===== src/rtl/vram_pkg.sv =====
// vram_pkg
// Shared definitions for the VRAM arbiter slice: the scan FSM state
// encoding, the default display geometry and the visible frame size.
// No ports; imported with "import vram_pkg::*;".
package vram_pkg;

  localparam int H_ACTIVE_DEF = 640;
  localparam int V_ACTIVE_DEF = 480;
  localparam int FRAME_PIXELS = H_ACTIVE_DEF * V_ACTIVE_DEF;

  typedef enum logic [1:0] {
    ST_SCAN   = 2'd0,
    ST_HBLANK = 2'd1,
    ST_VBLANK = 2'd2
  } scan_state_t;

  // Visible pixel count for an arbitrary geometry, so parameterised
  // instances do not depend on the default FRAME_PIXELS.
  function automatic int frame_pixels(input int h_active, input int v_active);
    return h_active * v_active;
  endfunction

endpackage


===== src/rtl/wr_fifo.sv =====
// wr_fifo
// Circular write buffer between the game-logic writer and the VRAM port.
// Ports:
//   pixelClock  clock, rising edge
//   resetN      synchronous active-low reset (empties the buffer)
//   push        write push_data at the tail (ignored when full)
//   push_data   entry to store
//   pop         drop the head entry (ignored when empty)
//   head_data   entry at the head, valid when empty=0
//   count       number of stored entries (0..DEPTH)
//   full/empty  status decoded from count
import vram_pkg::*;

module wr_fifo #(
  parameter int WIDTH = 27,
  parameter int DEPTH = 16
) (
  input  logic                     pixelClock,
  input  logic                     resetN,
  input  logic                     push,
  input  logic [WIDTH-1:0]         push_data,
  input  logic                     pop,
  output logic [WIDTH-1:0]         head_data,
  output logic [$clog2(DEPTH):0]   count,
  output logic                     full,
  output logic                     empty
);

  localparam int PW = $clog2(DEPTH);
  localparam int CW = PW + 1;

  logic [WIDTH-1:0] storage [DEPTH];
  logic [PW-1:0]    wr_ptr;
  logic [PW-1:0]    rd_ptr;
  logic             push_ok;
  logic             pop_ok;

  // Status and qualified handshakes; DEPTH is a power of two so the
  // pointers wrap on their own.
  always_comb begin
    full      = (count == CW'(DEPTH));
    empty     = (count == '0);
    push_ok   = push & ~full;
    pop_ok    = pop & ~empty;
    head_data = storage[rd_ptr];
  end

  // Entry storage needs no reset: an entry is only read after it is written.
  always_ff @(posedge pixelClock) begin
    if (push_ok) begin
      storage[wr_ptr] <= push_data;
    end
  end

  // Pointer and occupancy bookkeeping; a push and pop together leave
  // the count unchanged while both pointers advance.
  always_ff @(posedge pixelClock) begin
    if (!resetN) begin
      wr_ptr <= '0;
      rd_ptr <= '0;
      count  <= '0;
    end else begin
      if (push_ok) begin
        wr_ptr <= wr_ptr + PW'(1);
      end
      if (pop_ok) begin
        rd_ptr <= rd_ptr + PW'(1);
      end
      case ({push_ok, pop_ok})
        2'b10:   count <= count + CW'(1);
        2'b01:   count <= count - CW'(1);
        default: count <= count;
      endcase
    end
  end

endmodule


===== src/rtl/vram_arbiter.sv =====
// vram_arbiter
// Shares one single-port VRAM between display scan-out and a buffered
// game-logic writer. The display owns the port whenever draw is high;
// buffered writes drain one per cycle while draw is low.
// Optional feature macro: VRAM_STATS_EN adds stall_count.
// Ports:
//   pixelClock, resetN          clock and synchronous active-low reset
//   draw, v_sync_signal         timing from msync
//   wr_valid/wr_addr/wr_data    writer request; wr_ready accepts it
//   mem_addr/mem_we/mem_wdata   VRAM command, mem_rdata 1-cycle read data
//   pixel_data/pixel_valid      scan-out pixel to the DAC
//   frame_done                  pulse after the last visible pixel fetch
//   stall_count                 (VRAM_STATS_EN) saturating blocked-cycle count
import vram_pkg::*;

module vram_arbiter #(
  parameter int H_ACTIVE   = H_ACTIVE_DEF,
  parameter int V_ACTIVE   = V_ACTIVE_DEF,
  parameter int ADDR_W     = 19,
  parameter int DATA_W     = 8,
  parameter int FIFO_DEPTH = 16
) (
  input  logic              pixelClock,
  input  logic              resetN,
  input  logic              draw,
  input  logic              v_sync_signal,
  input  logic              wr_valid,
  input  logic [ADDR_W-1:0] wr_addr,
  input  logic [DATA_W-1:0] wr_data,
  output logic              wr_ready,
  output logic [ADDR_W-1:0] mem_addr,
  output logic              mem_we,
  output logic [DATA_W-1:0] mem_wdata,
  input  logic [DATA_W-1:0] mem_rdata,
  output logic [DATA_W-1:0] pixel_data,
  output logic              pixel_valid,
  output logic              frame_done
`ifdef VRAM_STATS_EN
  ,
  output logic [15:0]       stall_count
`endif
);

  localparam int                PIXELS    = frame_pixels(H_ACTIVE, V_ACTIVE);
  localparam logic [ADDR_W-1:0] LAST_ADDR = ADDR_W'(PIXELS - 1);
  localparam int                FW        = ADDR_W + DATA_W;
  localparam int                CW        = $clog2(FIFO_DEPTH) + 1;

  scan_state_t       state;
  scan_state_t       next_state;
  logic [ADDR_W-1:0] rd_addr;
  logic [ADDR_W-1:0] hold_addr;
  logic [DATA_W-1:0] hold_wdata;
  logic              vsync_q;
  logic              vsync_rise;
  logic              pv_q;
  logic              fd_q;

  logic              push;
  logic              pop;
  logic [FW-1:0]     head;
  logic [CW-1:0]     fifo_count;
  logic              fifo_full;
  logic              fifo_empty;

  assign vsync_rise = v_sync_signal & ~vsync_q;

  wr_fifo #(
    .WIDTH (FW),
    .DEPTH (FIFO_DEPTH)
  ) u_fifo (
    .pixelClock (pixelClock),
    .resetN     (resetN),
    .push       (push),
    .push_data  ({wr_addr, wr_data}),
    .pop        (pop),
    .head_data  (head),
    .count      (fifo_count),
    .full       (fifo_full),
    .empty      (fifo_empty)
  );

  // State register.
  always_ff @(posedge pixelClock) begin
    if (!resetN) begin
      state <= ST_VBLANK;
    end else begin
      state <= next_state;
    end
  end

  // Leaving a scan run goes to vertical blanking only when the run ended
  // on the last visible pixel; fd_q marks exactly that previous fetch.
  always_comb begin
    next_state = state;
    if (draw) begin
      next_state = ST_SCAN;
    end else if (state == ST_SCAN) begin
      next_state = fd_q ? ST_VBLANK : ST_HBLANK;
    end
  end

  // Port ownership follows the live draw input so the display never
  // waits; everything is forced quiet while reset is asserted so a reset
  // mid-drain issues no further write.
  always_comb begin
    wr_ready    = 1'b1;
    push        = 1'b0;
    pop         = 1'b0;
    mem_we      = 1'b0;
    mem_addr    = hold_addr;
    mem_wdata   = hold_wdata;
    pixel_valid = 1'b0;
    pixel_data  = '0;
    frame_done  = 1'b0;
    if (!resetN) begin
      mem_addr  = '0;
      mem_wdata = '0;
    end else begin
      wr_ready = (fifo_count != CW'(FIFO_DEPTH));
      push     = wr_valid & ~fifo_full;
      if (draw) begin
        mem_addr = rd_addr;
      end else if (!fifo_empty) begin
        mem_addr  = head[FW-1:DATA_W];
        mem_wdata = head[DATA_W-1:0];
        mem_we    = 1'b1;
        pop       = 1'b1;
      end
      pixel_valid = pv_q;
      pixel_data  = pv_q ? mem_rdata : '0;
      frame_done  = fd_q;
    end
  end

  // Scan address counter, vsync edge detect and the one-cycle scan-out
  // pipeline. The vsync restart wins over the increment.
  always_ff @(posedge pixelClock) begin
    if (!resetN) begin
      rd_addr    <= '0;
      vsync_q    <= 1'b0;
      pv_q       <= 1'b0;
      fd_q       <= 1'b0;
      hold_addr  <= '0;
      hold_wdata <= '0;
    end else begin
      vsync_q    <= v_sync_signal;
      pv_q       <= draw;
      fd_q       <= draw && (rd_addr == LAST_ADDR);
      hold_addr  <= mem_addr;
      hold_wdata <= mem_wdata;
      if (vsync_rise) begin
        rd_addr <= '0;
      end else if (draw) begin
        rd_addr <= (rd_addr == LAST_ADDR) ? '0 : rd_addr + ADDR_W'(1);
      end
    end
  end

`ifdef VRAM_STATS_EN
  // Counts cycles the writer was held off; restarts every frame.
  always_ff @(posedge pixelClock) begin
    if (!resetN) begin
      stall_count <= '0;
    end else if (vsync_rise) begin
      stall_count <= '0;
    end else if (wr_valid && !wr_ready && (stall_count != 16'hFFFF)) begin
      stall_count <= stall_count + 16'd1;
    end
  end
`endif

endmodule


===== config.mk =====
export PLATFORM = ihp-sg13g2
export DESIGN_NAME = vram_arbiter
export DESIGN_NICKNAME = d
export VERILOG_FILES = /design/src/rtl/vram_pkg.sv /design/src/rtl/wr_fifo.sv /design/src/rtl/vram_arbiter.sv
export SDC_FILE = /design/constraint.sdc
export NUM_CORES = 1
export LEC_CHECK = 0
export BUFFER_PORTS_ARGS = -buffer_cell sg13g2_buf_2
export CAP_MARGIN = 20
export CORE_MARGIN = 25
export CORE_UTILIZATION = 38
export CTS_CLUSTER_DIAMETER = 150
export DETAILED_ROUTE_END_ITERATION = 8
export MAX_ROUTING_LAYER = Metal4
export SETUP_SLACK_MARGIN = 0.2
export SLEW_MARGIN = 5
export SYNTH_ARGS = -nofsm -noshare
export SYNTH_HDL_FRONTEND = slang
export SYNTH_SLANG_ARGS = --single-unit

===== constraint.sdc =====
create_clock -name pixelClock -period 1.6 [get_ports pixelClock]
set_input_delay 0.24 -clock pixelClock [delete_from_list [all_inputs] [get_ports pixelClock]]
set_output_delay 0.24 -clock pixelClock [all_outputs]
set_load 0.02 [all_outputs]

==> Implementation_results.wiki, run 1 <==
{| class="wikitable"
! Metric !! Value
|-
| Placement row count || 89
|-
| Kind of end point of the critical path || flop
|-
| Cell Pwr Density || 608 mW/mm^2
|-
| Post-synthesis simple-gate area fraction || 5.41%
|-
| Overall routing resource usage || 9.91%
|-
| Number of register bits inferred by synthesis || 498
|-
| Leading post-synthesis cells by instance count || 498 x sg13g2_dfrbpq_1, 473 x sg13g2_mux2_1, 108 x sg13g2_mux4_1
|-
| Area enclosed by the die boundary || 0.152 sq mm
|-
| Non-Filler Cell Area, Final || 0.0549 sq mm
|-
| Critical path, cell by cell || buf_8 > buf_16 > buf_16 > mux4_1 > nand3_1 > nand2_2 > a221oi_1 > buf_1 > buf_1 > buf_1 > buf_2 > buf_1 > buf_1 > buf_1 > buf_1 > buf_1 > buf_1 > o21ai_1
|-
| YS warnings || 1
|-
| Worst Setup Slack, final || -0.303 ns
|-
| Via count of the first global-routing pass || 16000
|-
| Pins over their fanout limit || 1
|-
| Post-Route WL || 85200 um
|-
| Global-route wire length before repair || 126000 um
|-
| Core footprint || 0.114 sq mm
|-
| Number of buffers added by the clock tree synthesis step || 80
|-
| Clock-pin slew on the worst setup and hold paths || 0.03 ns
|-
| TritonRoute pass-1 iters || 4
|-
| RR Endpoint || hold_wdata[7]
|-
| X dimension of the die || 390 um
|-
| Total placed cells including tap cells || 2263
|-
| Number of antenna violations at the first check in global routing || 0
|-
| Parity-gate share of the synthesized area counting xor and xnor cells || 0.795%
|-
| Area of the multi-input gates || 0.0165 sq mm
|-
| Maximum clock path buffer count || 3
|-
| Nets || 2522
|-
| Number of DRC markers after the initial detailed-route iteration || 684
|-
| Multiplexer share of the synthesized area || 29.0%
|-
| Startpoint type of the worst setup path || flop
|-
| Yosys top cell area share || 55.7%
|-
| Post-synthesis instance area || 0.0438 sq mm
|-
| Synth-to-layout area growth || 25.3%
|-
| Sequential-to-total area share from yosys stat || 55.7%
|-
| Ports || 79
|-
| Actual slew at the worst max-slew pin || 0.315 ns
|-
| CTS sink cnt || 498
|-
| Top cells by area, synth || sg13g2_dfrbpq_1 56%, sg13g2_mux2_1 20%, sg13g2_mux4_1 9.4%
|-
| Post-route clock skew || 0.0144 ns
|-
| Time the worst path needs with I/O delays and setup || 1.90 ns
|-
| Violations in the final reports || fanout limit, setup timing
|-
| Beginning of the worst hold path || v_sync_signal
|-
| Compound-Gate Fraction of Synth Area || 1.46%
|-
| Starting utilization of the core area || 38.4%
|-
| Static power due to leakage || 4150 nW
|-
| Largest net degree at the start of global routing || 17
|-
| Final instance count without filler cells || 2482
|-
| Syn_area_per_cell || 26.8 sq um
|-
| Most repeated cell in the gate-level netlist after synthesis || sg13g2_dfrbpq_1
|-
| # port buffers || 78
|-
| Final Slew Violations || 0
|-
| CTS tree || built
|-
| Peak VDD IR || 31.4 mV
|-
| DPL Wire Length || 62300 um
|-
| Number of max-capacitance violations reported || 0
|-
| Vert. Die Dim || 390 um
|-
| Max Freq || 0.526 GHz
|-
| Distinct cell type count of the synthesized netlist || 38
|-
| Most common cell type on the critical path || sg13g2_buf_1
|-
| Clk Tree Root Cell || sg13g2_buf_16
|-
| Wire per inst || 34.3 um
|-
| Fin Setup TNS || -4.04 ns
|-
| H-tree levels || 4
|-
| Routed via count || 14500
|-
| Fillcell total || 6022
|-
| Worst Hold End || vsync_q
|-
| DRC errors left || 0
|-
| Average vias per placed instance || 5.84
|-
| Max-slew headroom || 87.4%
|-
| Slowest stage cell on the critical path || sg13g2_mux4_1
|-
| Main combinational cell family by area after synthesis || multiplexers
|-
| Worst min-delay path category || in2reg
|-
| Routability congestion estimate || 0.584
|-
| Setup repair after global routing missed its margin || yes
|-
| Total global routing overflow || 0
|-
| Maximum net fanout on the critical path || 7
|-
| Critical path arrival || 2.11 ns
|-
| Fraction of final layout cells sized beyond drive strength 1 || 18.3%
|-
| Final setup violation count || 28
|-
| Worst path required time || 1.81 ns
|-
| Top FF cell, synth || sg13g2_dfrbpq_1
|-
| Number of tap cells added at floorplan || 0
|-
| Cells after Synth || 1635
|-
| Place WS || -0.0212 ns
|-
| Diodes inserted || 0
|-
| Library cell occupying the most area in the post-synthesis netlist || sg13g2_dfrbpq_1
|-
| Outcome || complete, but fails checks
|-
| Worst reg-to-reg path cell count || 18
|-
| Fin. Hold Viols || 0
|-
| Depth of the worst hold-timing path || 2
|-
| Largest incremental delay on the critical path || 0.21 ns
|-
| Antenna Nets Post-Route || 0
|-
| Worst R2R Setup Slack || -0.30 ns
|-
| Sequential cell area in the final layout || 0.0244 sq mm
|-
| Placed Instance Area || 0.0486 sq mm
|-
| Share of the cycle needed by the critical path after routing || 119%
|-
| Type of the worst setup path || reg2reg
|-
| Worst-skew pair later-pin latency || 0.34 ns
|}
==> cell type report <==
| type | count | area share [%] |
|---|---|---|
| clock buffer | 82 | 6.77 |
| inverter | 18 | 0.208 |
| multi-input combinational | 931 | 30.0 |
| sequential | 498 | 44.4 |
| tie | 498 | 6.58 |
| timing repair buffer | 455 | 12.0 |
==> how the worst max path moves through the flow <==
| stage | startpoint | cells after the start | slack (ns) | to |
|---|---|---|---|---|
| CTS | u_fifo.count[2] | 8 | -0.28 | mem_addr[10] |
| global placement | flop | 8 | -0.02 | mem_wdata[1] |
| floorplan | flop | 7 | 0.23 | mem_wdata[6] |
| global route | flop | 18 | -0.38 | hold_wdata[7] |
| detailed placement | flop | 8 | -0.02 | mem_wdata[1] |
| finish | flop | 18 | -0.30 | hold_wdata[7] |
==> sequential cells by signal, summed over array words and instances (netlist names), named ones only <==
signal          count
rd_addr            19
hold_addr          19
u_fifo.count        5
u_fifo.rd_ptr       4
u_fifo.wr_ptr       4
vsync_q             1
fd_q                1
pv_q                1
u_fifo.storage    432
hold_wdata          8
==> worst max-delay path, delay by kind of cell (launching register included) <==
kind / cells / cell delay (ns)
multiplexers: 1 / 0.21
AND/OR/NAND/NOR: 2 / 0.12
buffers and inverters: 13 / 1.06
flip-flops: 1 / 0.20
AO/OA/AOI/OAI: 2 / 0.19
==> timing repair <==
item                                    in CTS  in global routing
pin swaps                                   32                 46
hold buffers                                 0                  0
endpoints found under the setup margin     233                479
resized for setup                          103                 84
setup buffers                               54                 83
==> cells in the final DEF, fill, tap and decap left out, types with 18 or more instances in the layout <==
master and count:
sg13g2_buf_8 101, sg13g2_nor2_1 42, sg13g2_buf_16 116, sg13g2_buf_1 190, sg13g2_buf_4 18, sg13g2_dfrbpq_1 492
sg13g2_buf_2 112, sg13g2_mux4_1 108, sg13g2_xnor2_1 20, sg13g2_and2_1 26, sg13g2_nand3_1 24, sg13g2_nor4_2 22
sg13g2_nand2_2 23, sg13g2_tiehi 498, sg13g2_o21ai_1 45, sg13g2_nor4_1 21, sg13g2_nor2_2 41, sg13g2_mux2_1 472
sg13g2_nand2_1 22
==> power by group <==
part	internal [W]	switching [W]
Combinational	0.00204	0.00144
Clock	0.00744	0.00381
Sequential	0.0183	0.000362
==> cell families after synthesis <==
group | after synthesis
compound gates | 64
xor+xnor | 24
other cells | 1
mux | 581
buf+inv | 205
simple gates | 262
flops | 498
==> per-stage QoR <==
stage / total power [W] / hold slack, ns / utilization (%)
after global routing: 0.0343 / 0.0361 / 48.2
after floorplan: 0.0210 / 0.276 / -
final: 0.0334 / 0.0805 / 48.2
after global placement: 0.0217 / 0.288 / 42.6
after detailed placement: 0.0217 / 0.291 / 42.6
after CTS: 0.0332 / 0.0248 / 46.8
==> per-layer routing <==
metal,routed length (um),GRT usage [%]
Metal3,39300,12.4
Metal2,44500,16.6
Metal5,0,-
Metal4,1400,0.120
No activity file was read; power rests on OpenSTA's default activity.
==> run 2, diff against run 1 <==
GPL_TIMING_DRIVEN = 0   (was unset)
SETUP_SLACK_MARGIN = unset   (was 0.2)
==> Implementation_results.wiki, run 2 (synthesized netlist as in run 1, its figures left out) <==
{| class="wikitable"
! Metric !! Value
|-
| Wire per inst || 39.7 um
|-
| Commonest non-fill, non-tap cell in the layout || sg13g2_tiehi
|-
| Total Metal4 wirelength after detailed routing || 1880 um
|-
| Final setup violation count || 27
|-
| Synth-to-layout area growth || 29.9%
|-
| Static power due to leakage || 4090 nW
|-
| CTS sink cnt || 498
|-
| Starting utilization of the core area || 38.4%
|-
| Worst path required time || 1.36 ns
|-
| Area of the multi-input gates || 0.0165 sq mm
|-
| Maximum net fanout on the critical path || 5
|-
| Startpoint type of the worst setup path || flop
|-
| Fraction of final layout cells sized beyond drive strength 1 || 19.5%
|-
| Number of buffers added by the clock tree synthesis step || 80
|-
| Average vias per placed instance || 6.00
|-
| Fin. Hold Viols || 0
|-
| Metal3 routed wirelength || 44000 um
|-
| Actual slew at the worst max-slew pin || 0.453 ns
|-
| Fillcell total || 5869
|-
| Final-layout worst hold slack || 0.0706 ns
|-
| DPL Wire Length || 72500 um
|-
| Share of the cycle needed by the critical path after routing || 122%
|-
| Total global routing overflow || 0
|-
| Placement row count || 89
|-
| TritonRoute pass-1 iters || 5
|-
| Vert. Die Dim || 390 um
|-
| Pins over their fanout limit || 1
|-
| Max FFs per register || 432
|-
| Peak VDD IR || 8.33 mV
|-
| Overall routing resource usage || 11.4%
|-
| Worst-skew pair later-pin latency || 0.33 ns
|-
| Kind of end point of the critical path || primary output
|-
| Number of max-capacitance violations reported || 0
|-
| Violations in the final reports || fanout limit, setup timing
|-
| Sequential cell area in the final layout || 0.0244 sq mm
|-
| Maximum clock path buffer count || 3
|-
| Cell Pwr Density || 589 mW/mm^2
|-
| Final Slew Violations || 0
|-
| Worst min-delay path category || in2reg
|-
| Post-route clock skew || 0.00974 ns
|-
| Register bank with the most flops || u_fifo.storage
|-
| Hold bufs inserted after CTS || 0
|-
| DRC errors left || 0
|-
| # port buffers || 49
|-
| Routed via count || 14900
|-
| Ports || 79
|-
| Fin Setup TNS || -7.71 ns
|-
| X dimension of the die || 390 um
|-
| Area enclosed by the die boundary || 0.152 sq mm
|-
| Fin util || 50.0%
|-
| Nets || 2515
|-
| Top library cells by usage in the layout, fill and taps aside || 498 x sg13g2_tiehi, 492 x sg13g2_dfrbpq_1, 470 x sg13g2_mux2_1
|-
| Routability congestion estimate || 0.570
|-
| Antenna Nets Post-Route || 0
|-
| Place WS || -1.23 ns
|-
| Max Freq || 0.512 GHz
|-
| CTS tree || built
|-
| Type of the worst setup path || reg2out
|-
| Number of antenna violations at the first check in global routing || 0
|-
| Routed length on Metal2 || 52400 um
|-
| Worst Setup Slack, final || -0.355 ns
|-
| Number of DRC markers after the initial detailed-route iteration || 744
|-
| Number of tap cells added at floorplan || 0
|-
| Clk Tree Root Cell || sg13g2_buf_16
|-
| Largest net degree at the start of global routing || 17
|-
| Core footprint || 0.114 sq mm
|-
| Overall power consumption || 0.0336 W
|-
| Post-Route WL || 98300 um
|-
| Critical path arrival || 1.71 ns
|-
| Top layer used by detailed routing || Metal4
|-
| Global-route wire length before repair || 139000 um
|-
| Max-slew headroom || 81.9%
|-
| Via count of the first global-routing pass || 16100
|-
| Diodes inserted || 0
|-
| Outcome || complete, but fails checks
|-
| Setup repair after global routing missed its margin || yes
|-
| Time the worst path needs with I/O delays and setup || 1.95 ns
|-
| Clock-pin slew on the worst setup and hold paths || 0.03 ns
|-
| H-tree levels || 4
|-
| Largest registers in the final layout || u_fifo.storage x432, hold_addr x19, rd_addr x19
|}
run 2: changes by cell type in the layout (fill, tap and decap cells not counted), moves of 2 or more:
cell,previous run,this run
sg13g2_buf_1,190,161
sg13g2_mux2_2,1,3
sg13g2_buf_2,112,86
sg13g2_inv_4,0,2
sg13g2_nand2_1,22,20
sg13g2_nor2_2,41,44
sg13g2_nor4_1,21,23
sg13g2_buf_16,116,178
sg13g2_nor2_1,42,39
sg13g2_mux2_1,472,470
sg13g2_nand2_2,23,25
sg13g2_nor4_2,22,20
sg13g2_buf_8,101,87
run 2: critical path, stage by stage (launching register included):
cell             delay (ns)
sg13g2_dfrbpq_2        0.21
sg13g2_nor4_2          0.25
sg13g2_a21oi_2         0.12
sg13g2_buf_8           0.10
sg13g2_nand2b_2        0.05
sg13g2_buf_8           0.08
sg13g2_buf_2           0.09
sg13g2_buf_16          0.08
sg13g2_nor2_2          0.03
sg13g2_nor4_2          0.21
sg13g2_buf_2           0.16
run 2: path summary, 6_finish.rpt:
| check | startpoint | to | slack (ns) | cells past startpoint |
|---|---|---|---|---|
| hold / removal | v_sync_signal | vsync_q | 0.07 | 2 |
| setup reg to reg | u_fifo.count[0] | u_fifo.storage[10][24] | 0.06 | 12 |
| setup / recovery | u_fifo.count[0] | mem_addr[9] | -0.35 | 10 |
| hold reg to reg | hold_wdata[5] | hold_wdata[5] | 0.30 | 2 |
run 2: through the flow:
stage / std cells / area (sq um)
after floorplan: 2132 / 47400
after global placement: 2181 / 47900
after detailed placement: 2303 / 48800
after CTS: 2444 / 56000
after global routing: 2476 / 57000
final: 2476 / 57000
run 2: what timing repair did:
item                                    CTS  global route
setup buffers                            62            45
endpoints found under the setup margin  472           248
gates resized for setup                 413            83
pin swaps                                37            36
run 2: area by class of cell:
type	count	area share, %
sequential	498	42.9
tie	498	6.35
multi-input combinational	931	28.9
buffer	181	6.48
clock buffer	81	6.45
clock inverter	2	0.0319
timing repair buffer	267	8.71
inverter	18	0.188
run 2: report_power, final:
group          switching [W]  internal, W
logic                0.00158      0.00208
clock network        0.00385      0.00736
registers           0.000367       0.0183
total                0.00580       0.0278
run 2: metal layers:
layer   track usage (%)  vias up
Metal5                -        -
Metal4            0.208        0
Metal3             13.6      193
Metal2             19.8     7048
Metal1                -     7626
==> run 3, diff against run 2 <==
--- a/config.mk
+++ b/config.mk
@@ -14,4 +14,5 @@
 export GPL_TIMING_DRIVEN = 0
 export MAX_ROUTING_LAYER = Metal4
+export SKIP_CTS_REPAIR_TIMING = 1
 export SLEW_MARGIN = 5
 export SYNTH_ARGS = -nofsm -noshare
==> constraint.sdc (replaced) <==
create_clock -name pixelClock -period 1.6 [get_ports pixelClock]
set_input_delay 0.32 -clock pixelClock [delete_from_list [all_inputs] [get_ports pixelClock]]
set_output_delay 0.32 -clock pixelClock [all_outputs]
set_load 0.02 [all_outputs]
==> Implementation_results.wiki, run 3 (synthesized netlist as in run 1, its figures left out) <==
{| class="wikitable"
! Metric !! Value
|-
| Outcome || complete, but fails checks
|-
| Overall power consumption || 0.0336 W
|-
| Number of stages on the worst setup path || 9
|-
| Number of buffers added by the clock tree synthesis step || 80
|-
| Most common cell type on the critical path || sg13g2_buf_8
|-
| Metal3 routed wirelength || 43800 um
|-
| Number of tap cells added at floorplan || 0
|-
| Routed length on Metal2 || 52900 um
|-
| Register bank with the most flops || u_fifo.storage
|-
| Max Freq || 0.498 GHz
|-
| Total buffers and inverters traversed by the critical path || 6
|-
| X dimension of the die || 390 um
|-
| Final instance count without filler cells || 2522
|-
| Cell type group with the largest total delay on the critical path || buffers and inverters
|-
| Pins over their fanout limit || 1
|-
| Actual slew at the worst max-slew pin || 0.421 ns
|-
| Beginning of the worst hold path || v_sync_signal
|-
| Top library cells by usage in the layout, fill and taps aside || 498 x sg13g2_tiehi, 492 x sg13g2_dfrbpq_1, 470 x sg13g2_mux2_1
|-
| Fraction of final layout cells sized beyond drive strength 1 || 19.3%
|-
| Overall routing resource usage || 11.2%
|-
| Setup repair after global routing missed its margin || yes
|-
| Final setup violation count || 61
|-
| Critical path, cell by cell || buf_8 > buf_8 > buf_8 > buf_16 > buf_16 > mux4_1 > a221oi_1 > o21ai_1 > buf_2
|-
| Antenna Nets Post-Route || 0
|-
| Number of antenna violations at the first check in global routing || 0
|-
| Total Metal4 wirelength after detailed routing || 1980 um
|-
| H-tree levels || 4
|-
| Type of the worst setup path || reg2out
|-
| Area enclosed by the die boundary || 0.152 sq mm
|-
| Slowest stage cell on the critical path || sg13g2_a221oi_1
|-
| Nets || 2561
|-
| Largest net degree at the start of global routing || 17
|-
| DPL Wire Length || 72500 um
|-
| Share of the cycle needed by the critical path after routing || 125%
|-
| DRC errors left || 0
|-
| Clk Tree Root Cell || sg13g2_buf_16
|-
| TritonRoute pass-1 iters || 5
|-
| Kind of end point of the critical path || primary output
|-
| Vert. Die Dim || 390 um
|-
| Violations in the final reports || fanout limit, setup timing
|-
| Placement row count || 89
|-
| Worst Setup Slack, final || -0.407 ns
|-
| Worst min-delay path category || in2reg
|-
| Commonest non-fill, non-tap cell in the layout || sg13g2_tiehi
|-
| Total global routing overflow || 0
|-
| Largest incremental delay on the critical path || 0.23 ns
|-
| Routed via count || 15000
|-
| Number of DRC markers after the initial detailed-route iteration || 768
|-
| Synth-to-layout area growth || 31.8%
|-
| Via count of the first global-routing pass || 15800
|-
| Ports || 79
|-
| Wire per inst || 39.1 um
|-
| Total placed cells including tap cells || 2303
|-
| CTS tree || built
|-
| Time the worst path needs with I/O delays and setup || 2.01 ns
|-
| Peak VDD IR || 9.93 mV
|-
| Starting utilization of the core area || 38.4%
|-
| Fin. Hold Viols || 0
|-
| Final Slew Violations || 0
|-
| Max FFs per register || 432
|-
| Depth of the worst hold-timing path || 2
|-
| Core footprint || 0.114 sq mm
|-
| Maximum clock path buffer count || 3
|-
| Routability congestion estimate || 0.570
|-
| Clock-pin slew on the worst setup and hold paths || 0.03 ns
|-
| Post-Route WL || 98700 um
|-
| Cell Pwr Density || 581 mW/mm^2
|-
| Maximum net fanout on the critical path || 8
|-
| Worst-skew pair later-pin latency || 0.33 ns
|-
| Worst path required time || 1.28 ns
|-
| Max-slew headroom || 83.2%
|-
| Critical path arrival || 1.69 ns
|-
| Worst reg-to-reg path cell count || 13
|-
| Largest registers in the final layout || u_fifo.storage x432, hold_addr x19, rd_addr x19
|-
| Fillcell total || 5802
|-
| Global-route wire length before repair || 136000 um
|-
| Number of max-capacitance violations reported || 0
|-
| Post-route clock skew || 0.00753 ns
|-
| Average vias per placed instance || 5.96
|-
| Static power due to leakage || 4060 nW
|-
| Diodes inserted || 0
|-
| Startpoint type of the worst setup path || flop
|-
| CTS sink cnt || 498
|-
| # port buffers || 49
|-
| Reg2Reg Launch Point || u_fifo.count[0]
|}
[run 3: changes by cell type in the layout (fill, tap and decap cells not counted), moves of 3 or more]
cell,delta
sg13g2_buf_1,+34
sg13g2_buf_16,+14
sg13g2_nand2_1,+7
sg13g2_nand2_2,-7
sg13g2_buf_2,-3
[run 3: worst register-to-register path, delay by kind of cell (launching register included)]
kind / cells / stage delay (ns)
buffers and inverters: 8 / 0.70
flip-flops: 1 / 0.21
multiplexers: 1 / 0.15
AND/OR/NAND/NOR: 4 / 0.45
[run 3: stage by stage]
step	TNS [ns]	cell area (sq um)	utilization [%]	hold WS, ns	setup WS (ns)
finish	-9.46	57800	50.7	0.150	-0.407
global route	-23.83	57800	50.7	0.111	-0.541
CTS	-237.15	52500	46.0	0.0865	-1.72
detailed placement	-220.05	48800	42.8	0.290	-1.31
global placement	-10.21	47900	42.0	0.285	-0.630
floorplan	0	47400	-	0.276	0.0745
[run 3: layout make-up]
class / count / area (sq um) / share of cell area [%]
flip-flops and latches: 498 / 24400 / 42.2
clock buffers: 81 / 3670 / 6.36
repair buffers: 315 / 5730 / 9.92
tie cells: 498 / 3610 / 6.26
plain buffers: 179 / 3770 / 6.53
clock inverters: 2 / 18.1 / 0.0314
multi-input cells: 931 / 16500 / 28.5
inverters: 18 / 107 / 0.185
[run 3: power breakdown]
group | internal, W | switching [W]
Combinational | 0.00210 | 0.00158
Sequential | 0.0183 | 0.000366
Clock | 0.00736 | 0.00385
[run 3: final timing paths]
| kind | end | slack (ns) |
|---|---|---|
| worst max register to register | u_fifo.storage[7][16] | -0.03 |
| worst max-delay path | mem_wdata[7] | -0.41 |
| worst min-delay path | vsync_q | 0.15 |
| worst min register to register | hold_wdata[5] | 0.30 |
[run 3: layer usage]
metal / vias to the layer above / part of all wire, % / global-route usage, %
Metal3: 235 / 44 / 13.5
Metal2: 7096 / 54 / 19.2
Metal5: - / 0 / -
Metal4: 0 / 2.0 / 0.188
Metal1: 7701 / - / -
